--- src/rtl/pingpong_bank_reader_if.sv ---
// Bank-read and output-stream signals of the ping-pong read engine.
// master = the read engine, slave = bank storage, writer control and consumer.
interface pingpong_bank_reader_if #(
    parameter int unsigned DATAW = 8,
    parameter int unsigned ADDRW = 3
) ();
    logic             start;
    logic             fulla;
    logic             fullb;
    logic [DATAW-1:0] rdataa;
    logic [DATAW-1:0] rdatab;
    logic             outready;
    logic [ADDRW-1:0] rdaddr;
    logic             rena;
    logic             renb;
    logic [DATAW-1:0] outdata;
    logic             outvalid;
    logic             releasea;
    logic             releaseb;
    logic             complete;
    logic             bsel;

    modport master (
        input  start, fulla, fullb, rdataa, rdatab, outready,
        output rdaddr, rena, renb, outdata, outvalid, releasea, releaseb, complete, bsel
    );

    modport slave (
        output start, fulla, fullb, rdataa, rdatab, outready,
        input  rdaddr, rena, renb, outdata, outvalid, releasea, releaseb, complete, bsel
    );
endinterface

--- src/rtl/pingpong_bank_reader.sv ---
// Drains the filled ping-pong bank (strict A->B order) onto a valid/ready stream,
// then pulses a release for that bank.
module pingpong_bank_reader #(
    parameter int unsigned DATAW = 8,
    parameter int unsigned ADDRW = 3
) (
    input logic                    readclk,
    input logic                    reset,
    pingpong_bank_reader_if.master bus
);

    typedef enum logic [1:0] {StWaitBank, StRead, StRelease} state_e;

    // Issue counter runs 0..Depth, hence one bit wider than the address.
    localparam logic [ADDRW:0] Depth = {1'b1, {ADDRW{1'b0}}};

    state_e           state_q, state_d;
    logic [ADDRW:0]   cnt_q, cnt_d;
    logic             inflight_q, inflight_d;
    logic             bsel_q, bsel_d;
    logic [DATAW-1:0] outdata_q, outdata_d;
    logic             outvalid_q, outvalid_d;

    logic issue;
    logic xfer;
    logic last_xfer;
    logic rena, renb, releasea, releaseb, complete;

    assign xfer      = outvalid_q && bus.outready;
    assign last_xfer = xfer && (cnt_q == Depth) && !inflight_q;
    assign issue     = (state_q == StRead) && !inflight_q &&
                       (!outvalid_q || bus.outready) && (cnt_q != Depth);

    always_ff @(posedge readclk) begin
        if (reset) begin
            state_q <= StWaitBank;
        end else begin
            state_q <= state_d;
        end
    end

    always_comb begin
        state_d = state_q;
        unique case (state_q)
            StWaitBank: begin
                // Only the expected bank may start a drain, so banks are never skipped.
                if (bus.start && (bsel_q ? bus.fullb : bus.fulla)) begin
                    state_d = StRead;
                end
            end
            StRead: begin
                if (last_xfer) begin
                    state_d = StRelease;
                end
            end
            StRelease: state_d = StWaitBank;
            default:   state_d = StWaitBank;
        endcase
    end

    always_comb begin
        rena     = issue && !bsel_q;
        renb     = issue && bsel_q;
        releasea = (state_q == StRelease) && !bsel_q;
        releaseb = (state_q == StRelease) && bsel_q;
        complete = (state_q == StRelease);
    end

    always_comb begin
        cnt_d      = cnt_q;
        inflight_d = issue;
        bsel_d     = bsel_q;
        outdata_d  = outdata_q;
        outvalid_d = outvalid_q;

        if (issue) begin
            cnt_d = cnt_q + 1'b1;
        end
        if (state_q == StRelease) begin
            cnt_d  = '0;
            bsel_d = ~bsel_q;
        end

        // Read data arrives one cycle after the strobe; the output slot is always free then.
        if (inflight_q) begin
            outdata_d  = bsel_q ? bus.rdatab : bus.rdataa;
            outvalid_d = 1'b1;
        end else if (xfer) begin
            outvalid_d = 1'b0;
        end
    end

    always_ff @(posedge readclk) begin
        if (reset) begin
            cnt_q      <= '0;
            inflight_q <= 1'b0;
            bsel_q     <= 1'b0;
            outdata_q  <= '0;
            outvalid_q <= 1'b0;
        end else begin
            cnt_q      <= cnt_d;
            inflight_q <= inflight_d;
            bsel_q     <= bsel_d;
            outdata_q  <= outdata_d;
            outvalid_q <= outvalid_d;
        end
    end

    assign bus.rdaddr   = cnt_q[ADDRW-1:0];
    assign bus.rena     = rena;
    assign bus.renb     = renb;
    assign bus.outdata  = outdata_q;
    assign bus.outvalid = outvalid_q;
    assign bus.releasea = releasea;
    assign bus.releaseb = releaseb;
    assign bus.complete = complete;
    assign bus.bsel     = bsel_q;

endmodule

--- src/flat_wrapper.sv ---
// flat-port wrapper written by rule: the top's interface ports become plain ports
module pingpong_bank_reader_flat 
#(
    parameter int unsigned DATAW = 8,
    parameter int unsigned ADDRW = 3
)
  (readclk, reset, bus_start, bus_fulla, bus_fullb, bus_rdataa, bus_rdatab, bus_outready, bus_rdaddr, bus_rena, bus_renb, bus_outdata, bus_outvalid, bus_releasea, bus_releaseb, bus_complete, bus_bsel);
  pingpong_bank_reader_if #(.DATAW(DATAW), .ADDRW(ADDRW)) bus_i ();
  input logic readclk;
  input logic reset;
  input wire logic [$bits(bus_i.start)-1:0] bus_start;
  input wire logic [$bits(bus_i.fulla)-1:0] bus_fulla;
  input wire logic [$bits(bus_i.fullb)-1:0] bus_fullb;
  input wire logic [$bits(bus_i.rdataa)-1:0] bus_rdataa;
  input wire logic [$bits(bus_i.rdatab)-1:0] bus_rdatab;
  input wire logic [$bits(bus_i.outready)-1:0] bus_outready;
  output wire logic [$bits(bus_i.rdaddr)-1:0] bus_rdaddr;
  output wire logic [$bits(bus_i.rena)-1:0] bus_rena;
  output wire logic [$bits(bus_i.renb)-1:0] bus_renb;
  output wire logic [$bits(bus_i.outdata)-1:0] bus_outdata;
  output wire logic [$bits(bus_i.outvalid)-1:0] bus_outvalid;
  output wire logic [$bits(bus_i.releasea)-1:0] bus_releasea;
  output wire logic [$bits(bus_i.releaseb)-1:0] bus_releaseb;
  output wire logic [$bits(bus_i.complete)-1:0] bus_complete;
  output wire logic [$bits(bus_i.bsel)-1:0] bus_bsel;
  assign bus_i.start = bus_start;
  assign bus_i.fulla = bus_fulla;
  assign bus_i.fullb = bus_fullb;
  assign bus_i.rdataa = bus_rdataa;
  assign bus_i.rdatab = bus_rdatab;
  assign bus_i.outready = bus_outready;
  assign bus_rdaddr = bus_i.rdaddr;
  assign bus_rena = bus_i.rena;
  assign bus_renb = bus_i.renb;
  assign bus_outdata = bus_i.outdata;
  assign bus_outvalid = bus_i.outvalid;
  assign bus_releasea = bus_i.releasea;
  assign bus_releaseb = bus_i.releaseb;
  assign bus_complete = bus_i.complete;
  assign bus_bsel = bus_i.bsel;
  pingpong_bank_reader #(.DATAW(DATAW), .ADDRW(ADDRW)) u_core (.readclk(readclk), .reset(reset), .bus(bus_i));
endmodule
--- config.mk ---
export PLATFORM = asap7
export DESIGN_NAME = pingpong_bank_reader_flat
export DESIGN_NICKNAME = d
export VERILOG_FILES = /design/src/rtl/pingpong_bank_reader_if.sv /design/src/rtl/pingpong_bank_reader.sv /design/src/flat_wrapper.sv
export SDC_FILE = /design/constraint.sdc
export NUM_CORES = 1
export LEC_CHECK = 0
export ABC_AREA = 1
export BUFFER_PORTS_ARGS = -buffer_cell BUFx2_ASAP7_75t_R
export CAP_MARGIN = 0
export CORE_ASPECT_RATIO = 1.5
export CORE_MARGIN = 1
export CORE_UTILIZATION = 30
export CORNER = WC
export DETAILED_ROUTE_END_ITERATION = 16
export GPL_ROUTABILITY_DRIVEN = 0
export PLACE_DENSITY_LB_ADDON = 0.08
export SETUP_SLACK_MARGIN = 50.0
export SLEW_MARGIN = 20
export SYNTH_ARGS = -nofsm -noshare
export SYNTH_HDL_FRONTEND = slang
export SYNTH_SLANG_ARGS = --single-unit
--- constraint.sdc ---
# times in ps, capacitances in fF
create_clock -name readclk -period 430 [get_ports readclk]
set_clock_uncertainty 5 [all_clocks]
set_input_delay 86 -clock readclk [delete_from_list [all_inputs] [get_ports readclk]]
set_output_delay 86 -clock readclk [all_outputs]
set_load 2 [all_outputs]
==> results of run 1 <==
==> sequential cells by signal, summed over array words and instances (netlist names) <==
signal and flops:
u_core.inflight_q 1, u_core.bus.outvalid 1, u_core.cnt_q 4, u_core.state_q 2, u_core.bus.outdata 8, u_core.bus.bsel 1
==> layout by cell type (no fill, tap or decap) <==
master	instances
BUFx2	56
OA21x2	17
DFFHQNx1	17
INVx1	14
AND2x2	13
AO21x1	11
OAI21x1	7
NAND2x1	6
AOI21x1	5
BUFx3	5
AND3x1	3
NOR2x1	3
INVx2	2
NAND2x2	2
NOR2x2	2
AND2x4	2
AND4x1	2
BUFx6f	2
INVx3	1
INVx4	1
XOR2x2	1
NAND3x1	1
BUFx4f	1
==> cell families after synthesis <==
group / after synthesis / share of synthesized area (%)
AO/OA/AOI/OAI: 40 / 29.5
flip-flops: 17 / 35.7
buffers and inverters: 25 / 9.86
AND/OR/NAND/NOR: 34 / 23.8
XOR/XNOR: 1 / 1.15
==> cell type report <==
cell class / count / share of cell area (%)
inverters: 18 / 4.40
multi-input cells: 75 / 38.0
flip-flops and latches: 17 / 24.5
well taps: 60 / 8.66
clock buffers: 4 / 1.44
repair buffers: 60 / 22.9
==> power by group through the flow <==
stage	Combinational, mW	Clock, mW	Sequential [mW]
finish	0.0197	0.0190	0.0401
floorplan	0.0118	0	0.0419
global route	0.0208	0.0209	0.0401
CTS	0.0189	0.0196	0.0401
global placement	0.0172	0	0.0420
detailed placement	0.0172	0	0.0420
==> worst register-to-register path: stages (launching register included) <==
cell and delay (ps):
DFFHQNx1 112, NAND2x2 34, OAI21x1 27, NOR2x2 28, BUFx2 32, BUFx2 31, NAND2x1 17, AOI21x1 18
==> per-stage QoR <==
step / setup TNS (ps) / hold WS [ps] / worst slack [ps] / total power, mW / area [sq um]
after floorplan: 0 / 103 / 58.4 / 0.0537 / 13.9
after global placement: 0 / 111 / 56.9 / 0.0592 / 18.3
after detailed placement: 0 / 112 / 52.0 / 0.0593 / 18.3
after CTS: 0 / 62.3 / 7.35 / 0.0786 / 19.5
after global routing: -6.76 / 60.3 / -3.38 / 0.0819 / 20.2
final: 0 / 64.2 / 10.1 / 0.0788 / 20.2
==> repair_timing <==
action / 4_1_cts / 5_1_grt
endpoints found under the setup margin: 4 / 5
pin swaps: 1 / 2
gates resized for setup: 8 / 7
cloned: 0 / 0
setup buffers: 10 / 7
hold buffers: 0 / 0
==> worst min-delay path by stage <==
| stage | to | slack (ps) | start | depth (start not counted) |
|---|---|---|---|---|
| floorplan | u_core.cnt_q[1]$_SDFFE_PP0P_ | 103 | u_core.cnt_q[1]$_SDFFE_PP0P_ | 3 |
| global placement | u_core.cnt_q[3]$_SDFFE_PP0P_ | 111 | u_core.cnt_q[3]$_SDFFE_PP0P_ | 3 |
| detailed placement | u_core.cnt_q[1]$_SDFFE_PP0P_ | 112 | u_core.cnt_q[1]$_SDFFE_PP0P_ | 3 |
| CTS | u_core.state_q[0]$_SDFFE_PP0P_ | 62 | bus_start | 3 |
| global route | u_core.state_q[0]$_SDFFE_PP0P_ | 60 | bus_start | 3 |
| finish | u_core.state_q[0]$_SDFFE_PP0P_ | 64 | bus_start | 3 |
==> per-layer routing <==
metal,wire (microns),up-vias,track usage [%]
M1,-,487,-
M2,104,611,8.64
M3,176,49,12.1
M4,16,28,1.47
M5,27,0,3.17
M6,0,0,0
M7,0,-,0
==> summary.md, run 1 <==
| Metric | Value |
|---|---|
| DR vias | 1,175 |
| Asr flop ratio synth | 0% |
| CP startpoint kind | register |
| Die Area | 78.1 sq um |
| RR Endpoint | u_core.cnt_q[1]$_SDFFE_PP0P_ |
| First-pass GRT wire length | 524 microns |
| CORE AREA | 44.6 sq um |
| Site Rows | 30 |
| Crit. Startpoint | u_core.cnt_q[3]$_SDFFE_PP0P_ |
| Final Util | 45.3% |
| Num CTS Buffers | 3 |
| Synthesized instance count | 117 |
| Top Ports | 40 |
| Largest net degree at the start of global routing | 15 |
| Sw Pwr | 0.0212 mW |
| Biggest cell delay along the critical path | 105 ps |
| # clock sinks | 17 |
| Final worst path period need | 420 ps |
| Initial cell density of the core | 31.1% |
| Slowest-stage cell, CP | DFFHQNx1 |
| Sequential area share after synthesis | 35.7% |
| Post-route ant nets | 0 |
| Logic gate share of total power | 25.0% |
| Non-Filler Instances | 234 |
| # port buffers | 39 |
| GRT Total Usage | 5.29% |
| Slew @ Worst Pin | 158 ps |
| Sequential share of power | 50.9% |
| Fin nets | 197 |
| Worst-path cell chain | INVx4 -> NAND2x2 -> OAI21x1 -> NOR2x2 -> AND2x4 -> BUFx6f |
| Share of cells above drive strength 1 | 60.3% |
| Clock-pin slew on the worst setup and hold paths | 48 ps |
| Vias in the first global route | 1,204 |
| Worst skew pair latency | 66 ps |
| Worst r2r src | u_core.cnt_q[2]$_SDFFE_PP0P_ |
| Clock network power share | 24.1% |
| H-tree depth | 1 |
| Chip height | 10.3 microns |
| Status | complete, no violations |
| Share of the synthesized area in the top cell type | 35.7% |
| Register area | 4.96 sq um |
| FILL cells | 257 |
| Max Fclk | 2380 MHz |
| Crit path DAT | 329 ps |
| Distinct cells, synth | 18 |
| Multi-input gate area | 7.68 sq um |
| Area contributors post-synth | DFFHQNx1 (36%), OA21x2 (12%), AND2x2 (9.4%) |
| Reg2reg setup slack | 104 ps |
| Ys Warns | 1 |
| Placed Cells | 213 |
| Worst R2R Path Depth | 7 |
| Final worst path period share | 97.7% |
| Worst Path Max Fanout | 4 |
| Tightest Hold Check Type | input pin to register |
| Crit path to | bus_rena |
| Crit-path leading delay family | flip-flops |
| Bufs on Longest Clock Path | 2 |
| Routed Wire Length | 325 microns |
| Switching Fraction | 27.0% |
| Kind of critical path | register to primary output |
| Root buf cell | BUFx2 |
| TritonCTS clock tree | built |
| # DRC | 0 |
| DR pass1 iterations | 2 |
| Pwr per Cell Area | 3900 nW/um^2 |
| 1st-iter DRT viols | 18 |
| Peak VDD IR | 1.84 mV |
| Buf/Inv on CP | 2 |
| Max-cap violations | 0 |
| Wire per inst | 1.39 microns |
| Worst path required time | 339 ps |
| Synth Register Bits | 17 |
| Top cell type by total area after synthesis | DFFHQNx1 |
| Post-Syn Area | 13.9 sq um |
| Final setup viols | 0 |
| Synth top cells by count | DFFHQNx1 (17), OA21x2 (17), AND2x2 (15), INVx1 (15), AO21x1 (11) |
| Pint | 0.0572 mW |
| Max_slew headroom | 50.8% |
| Critical Path Sink Type | primary output |
| Grt ovf | 0 |
| Crit path depth | 6 |
| Pleak | 290 nW |
| Mapped Nets | 139 |
| Diode count | 0 |
| Avg Synthesized Cell Area | 0.119 sq um |
| DR vias/cell | 5.02 |
| Fin. Hold Viols | 0 |
| Slew Viols, Final | 0 |
| Top_reg_cell synth | DFFHQNx1 |
| Die Width | 7.56 microns |
| Synth-to-Final Area Change | 45.4% |
| Post-DP HPWL | 257 microns |
| RSZ-0062 raised after global routing | yes |
(Power assumes the default switching activity.)
==> run 2, diff against run 1 <==
clock period = 400 ps   (was 430 ps; I/O delays follow)
==> run 2 against run 1 <==
  * Critical path type unchanged
  * Combinational power grew 6%
  * Via count shrank 1.6%
  * Worst hold slack lost 6.4 ps
  * Clock power grew 9%
  * Non-clock buffer count grew 2
  * Routed wire length shrank 2.2%
  * Power grew 7.6%
  * Utilization grew 0.75 points
  * The run now ends with setup timing unresolved
  * Largest power group unchanged
  * Flip-flop and latch count is the same
==> summary.md, run 2 (synthesized netlist as in run 1, its figures left out) <==
| Metric | Value |
|---|---|
| Status | finished with violations (was complete, no violations) |
| Failing checks | setup timing |
| M2 WL | 108 microns (was 104 microns) |
| Worst skew pair latency | 67 ps (was 66 ps) |
| Peak VDD IR | 1.78 mV (was 1.84 mV) |
| Number of flip-flops in the largest register | 8 (unchanged) |
| Worst Path Max Fanout | 3 (was 4) |
| GRT Total Usage | 5.15% (was 5.29%) |
| Bufs on Longest Clock Path | 2 (unchanged) |
| Switching Fraction | 27.4% (was 27.0%) |
| Top Ports | 40 (unchanged) |
| H-tree depth | 1 (unchanged) |
| Final setup viols | 2 (was 0) |
| Tightest Hold Check Type | input pin to register (unchanged) |
| Site Rows | 30 (unchanged) |
| Routed Wire Length | 318 microns (was 325 microns) |
| Final worst path period share | 102% |
| Pint | 0.0613 mW (was 0.0572 mW) |
| Fin nets | 199 (was 197) |
| Max Fclk | 2440 MHz |
| DR pass1 iterations | 2 (unchanged) |
| CTS Hold Bufs | 0 (unchanged) |
| Chip height | 10.3 microns (unchanged) |
| Most frequent cells in the layout | BUFx2 (56), OA21x2 (17), DFFHQNx1 (17), INVx1 (12), AND2x2 (12) (was BUFx2 (56), OA21x2 (17), DFFHQNx1 (17), INVx1 (14), AND2x2 (13)) |
| Slowest-stage cell, CP | DFFHQNx1 (unchanged) |
| DR vias/cell | 4.90 (was 5.02) |
| RSZ-0062 raised after global routing | yes (unchanged) |
| CORE AREA | 44.6 sq um (unchanged) |
| Logic gate share of total power | 24.6% (was 25.0%) |
| Synth-to-Final Area Change | 47.8% (was 45.4%) |
| Slew Viols, Final | 0 (unchanged) |
| CP startpoint kind | register (unchanged) |
| Grt ovf | 0 (unchanged) |
| Fin. Hold Viols | 0 (unchanged) |
| Num CTS Buffers | 3 (unchanged) |
| Final worst path period need | 410 ps |
| TritonCTS clock tree | built (unchanged) |
| Diode count | 0 (unchanged) |
| Post-route ant nets | 0 (unchanged) |
| Initial cell density of the core | 31.1% (unchanged) |
| First-pass GRT wire length | 515 microns (was 524 microns) |
| Pleak | 306 nW (was 290 nW) |
| Biggest cell delay along the critical path | 104 ps (was 105 ps) |
| Share of cells above drive strength 1 | 61.9% (was 60.3%) |
| DR vias | 1,156 (was 1,175) |
| Hold slack | 57.8 ps (was 64.2 ps) |
| Post-DP HPWL | 250 microns (was 257 microns) |
| Crit path DAT | 325 ps (was 329 ps) |
| # clock sinks | 17 (unchanged) |
| Worst-path cell chain | INVx4 -> NAND2x2 -> OAI21x1 -> NOR2x2 -> AND2x4 -> BUFx6f (unchanged) |
| Pwr per Cell Area | 4130 nW/um^2 (was 3900 nW/um^2) |
| Wire per inst | 1.35 microns (was 1.39 microns) |
| Worst path required time | 315 ps (was 339 ps) |
| Sw Pwr | 0.0232 mW (was 0.0212 mW) |
| Setup ws final | -9.84 ps (was 10.1 ps) |
| Max-cap violations | 0 (unchanged) |
| Worst R2R Path Depth | 7 (unchanged) |
| Crit-path leading delay family | flip-flops (unchanged) |
| Die Width | 7.56 microns (unchanged) |
| Crit path depth | 6 (unchanged) |
| Hold path depth | 3 (unchanged) |
| Clock network power share | 24.6% (was 24.1%) |
| Vias in the first global route | 1,198 (was 1,204) |
| Critical Path Sink Type | primary output (unchanged) |
| Commonest non-fill, non-tap cell in the layout | BUFx2 (unchanged) |
| Clock-pin slew on the worst setup and hold paths | 48 ps (about the same) |
| Setup_tns | -19.6 ps (was 0 ps) |
| Buf/Inv on CP | 2 (unchanged) |
| # port buffers | 39 (unchanged) |
| DR WL M3 | 167 microns (was 176 microns) |
| Sequential share of power | 50.9% (about the same) |
| # DRC | 0 (unchanged) |
| Max_slew headroom | 50.0% (was 50.8%) |
| Wire length on M4 | 19 microns (was 16 microns) |
| Largest net degree at the start of global routing | 15 (unchanged) |
| Die Area | 78.1 sq um (unchanged) |
| 1st-iter DRT viols | 8 (was 18) |
| Slew @ Worst Pin | 160 ps (was 158 ps) |
| Kind of critical path | register to primary output (unchanged) |
| Root buf cell | BUFx2 (unchanged) |
## run 2: cell types whose count changed in the layout (fill, tap and decap cells not counted)
cell and change:
BUFx3 +1, INVx2 +3, BUFx4f -1, BUFx6f +2, AND2x2 -1, INVx3 -1
AND2x4 +1, INVx1 -2
## run 2: through the flow
step	utilization, %	power [mW]	setup slack [ps]	instances	instance area, sq um
after CTS	44.5	0.0846	-11.1	229	19.8
after global placement	41.3	0.0638	55.3	215	18.4
after floorplan	-	0.0578	34.4	117	13.9
after global routing	46.0	0.0875	-23.7	236	20.5
after detailed placement	41.3	0.0639	53.0	215	18.4
final	46.0	0.0848	-9.84	236	20.5
## run 2: routing by layer
metal | vias up | track usage [%] | share of wire (%)
M2 | 594 | 8.98 | 34
M3 | 45 | 11.4 | 53
M7 | - | 0 | 0
M1 | 491 | - | -
M5 | 0 | 2.80 | 7.2
M4 | 26 | 1.63 | 6.0
M6 | 0 | 0 | 0
## run 2: worst paths after layout
kind / start / end / slack [ps]
min reg2reg: u_core.state_q[0]$_SDFFE_PP0P_ / u_core.state_q[1]$_SDFFE_PP0P_ / 116
max: u_core.cnt_q[3]$_SDFFE_PP0P_ / bus_rena / -10
min: bus_start / u_core.state_q[0]$_SDFFE_PP0P_ / 58
max reg2reg: u_core.state_q[1]$_SDFFE_PP0P_ / u_core.cnt_q[1]$_SDFFE_PP0P_ / 86
## run 2: layout make-up
| type | count | area [sq um] |
|---|---|---|
| well taps | 60 | 1.75 |
| clock buffers | 4 | 0.292 |
| multi-input cells | 75 | 7.74 |
| inverters | 18 | 0.904 |
| fillers | 273 | 24.1 |
| repair buffers | 62 | 4.90 |
| flip-flops and latches | 17 | 4.96 |
## run 2: what timing repair did
item / in CTS / in global routing
resized for setup: 13 / 7
setup endpoints to repair: 6 / 7
setup buffers: 10 / 7
pin swaps: 2 / 1
## run 2: worst register-to-register path: cells and delay by family (launching register included)
kind / cells / stage delay, ps
simple gates: 3 / 71
compound gates: 2 / 50
buf+inv: 2 / 74
flops: 1 / 94
## run 2: power by group through the flow
stage	sequential (mW)	combinational (mW)	clock (mW)
final	0.0431	0.0209	0.0208
after global routing	0.0432	0.0219	0.0223
after CTS	0.0431	0.0202	0.0212
after detailed placement	0.0452	0.0187	0
after global placement	0.0452	0.0186	0
after floorplan	0.0450	0.0127	0
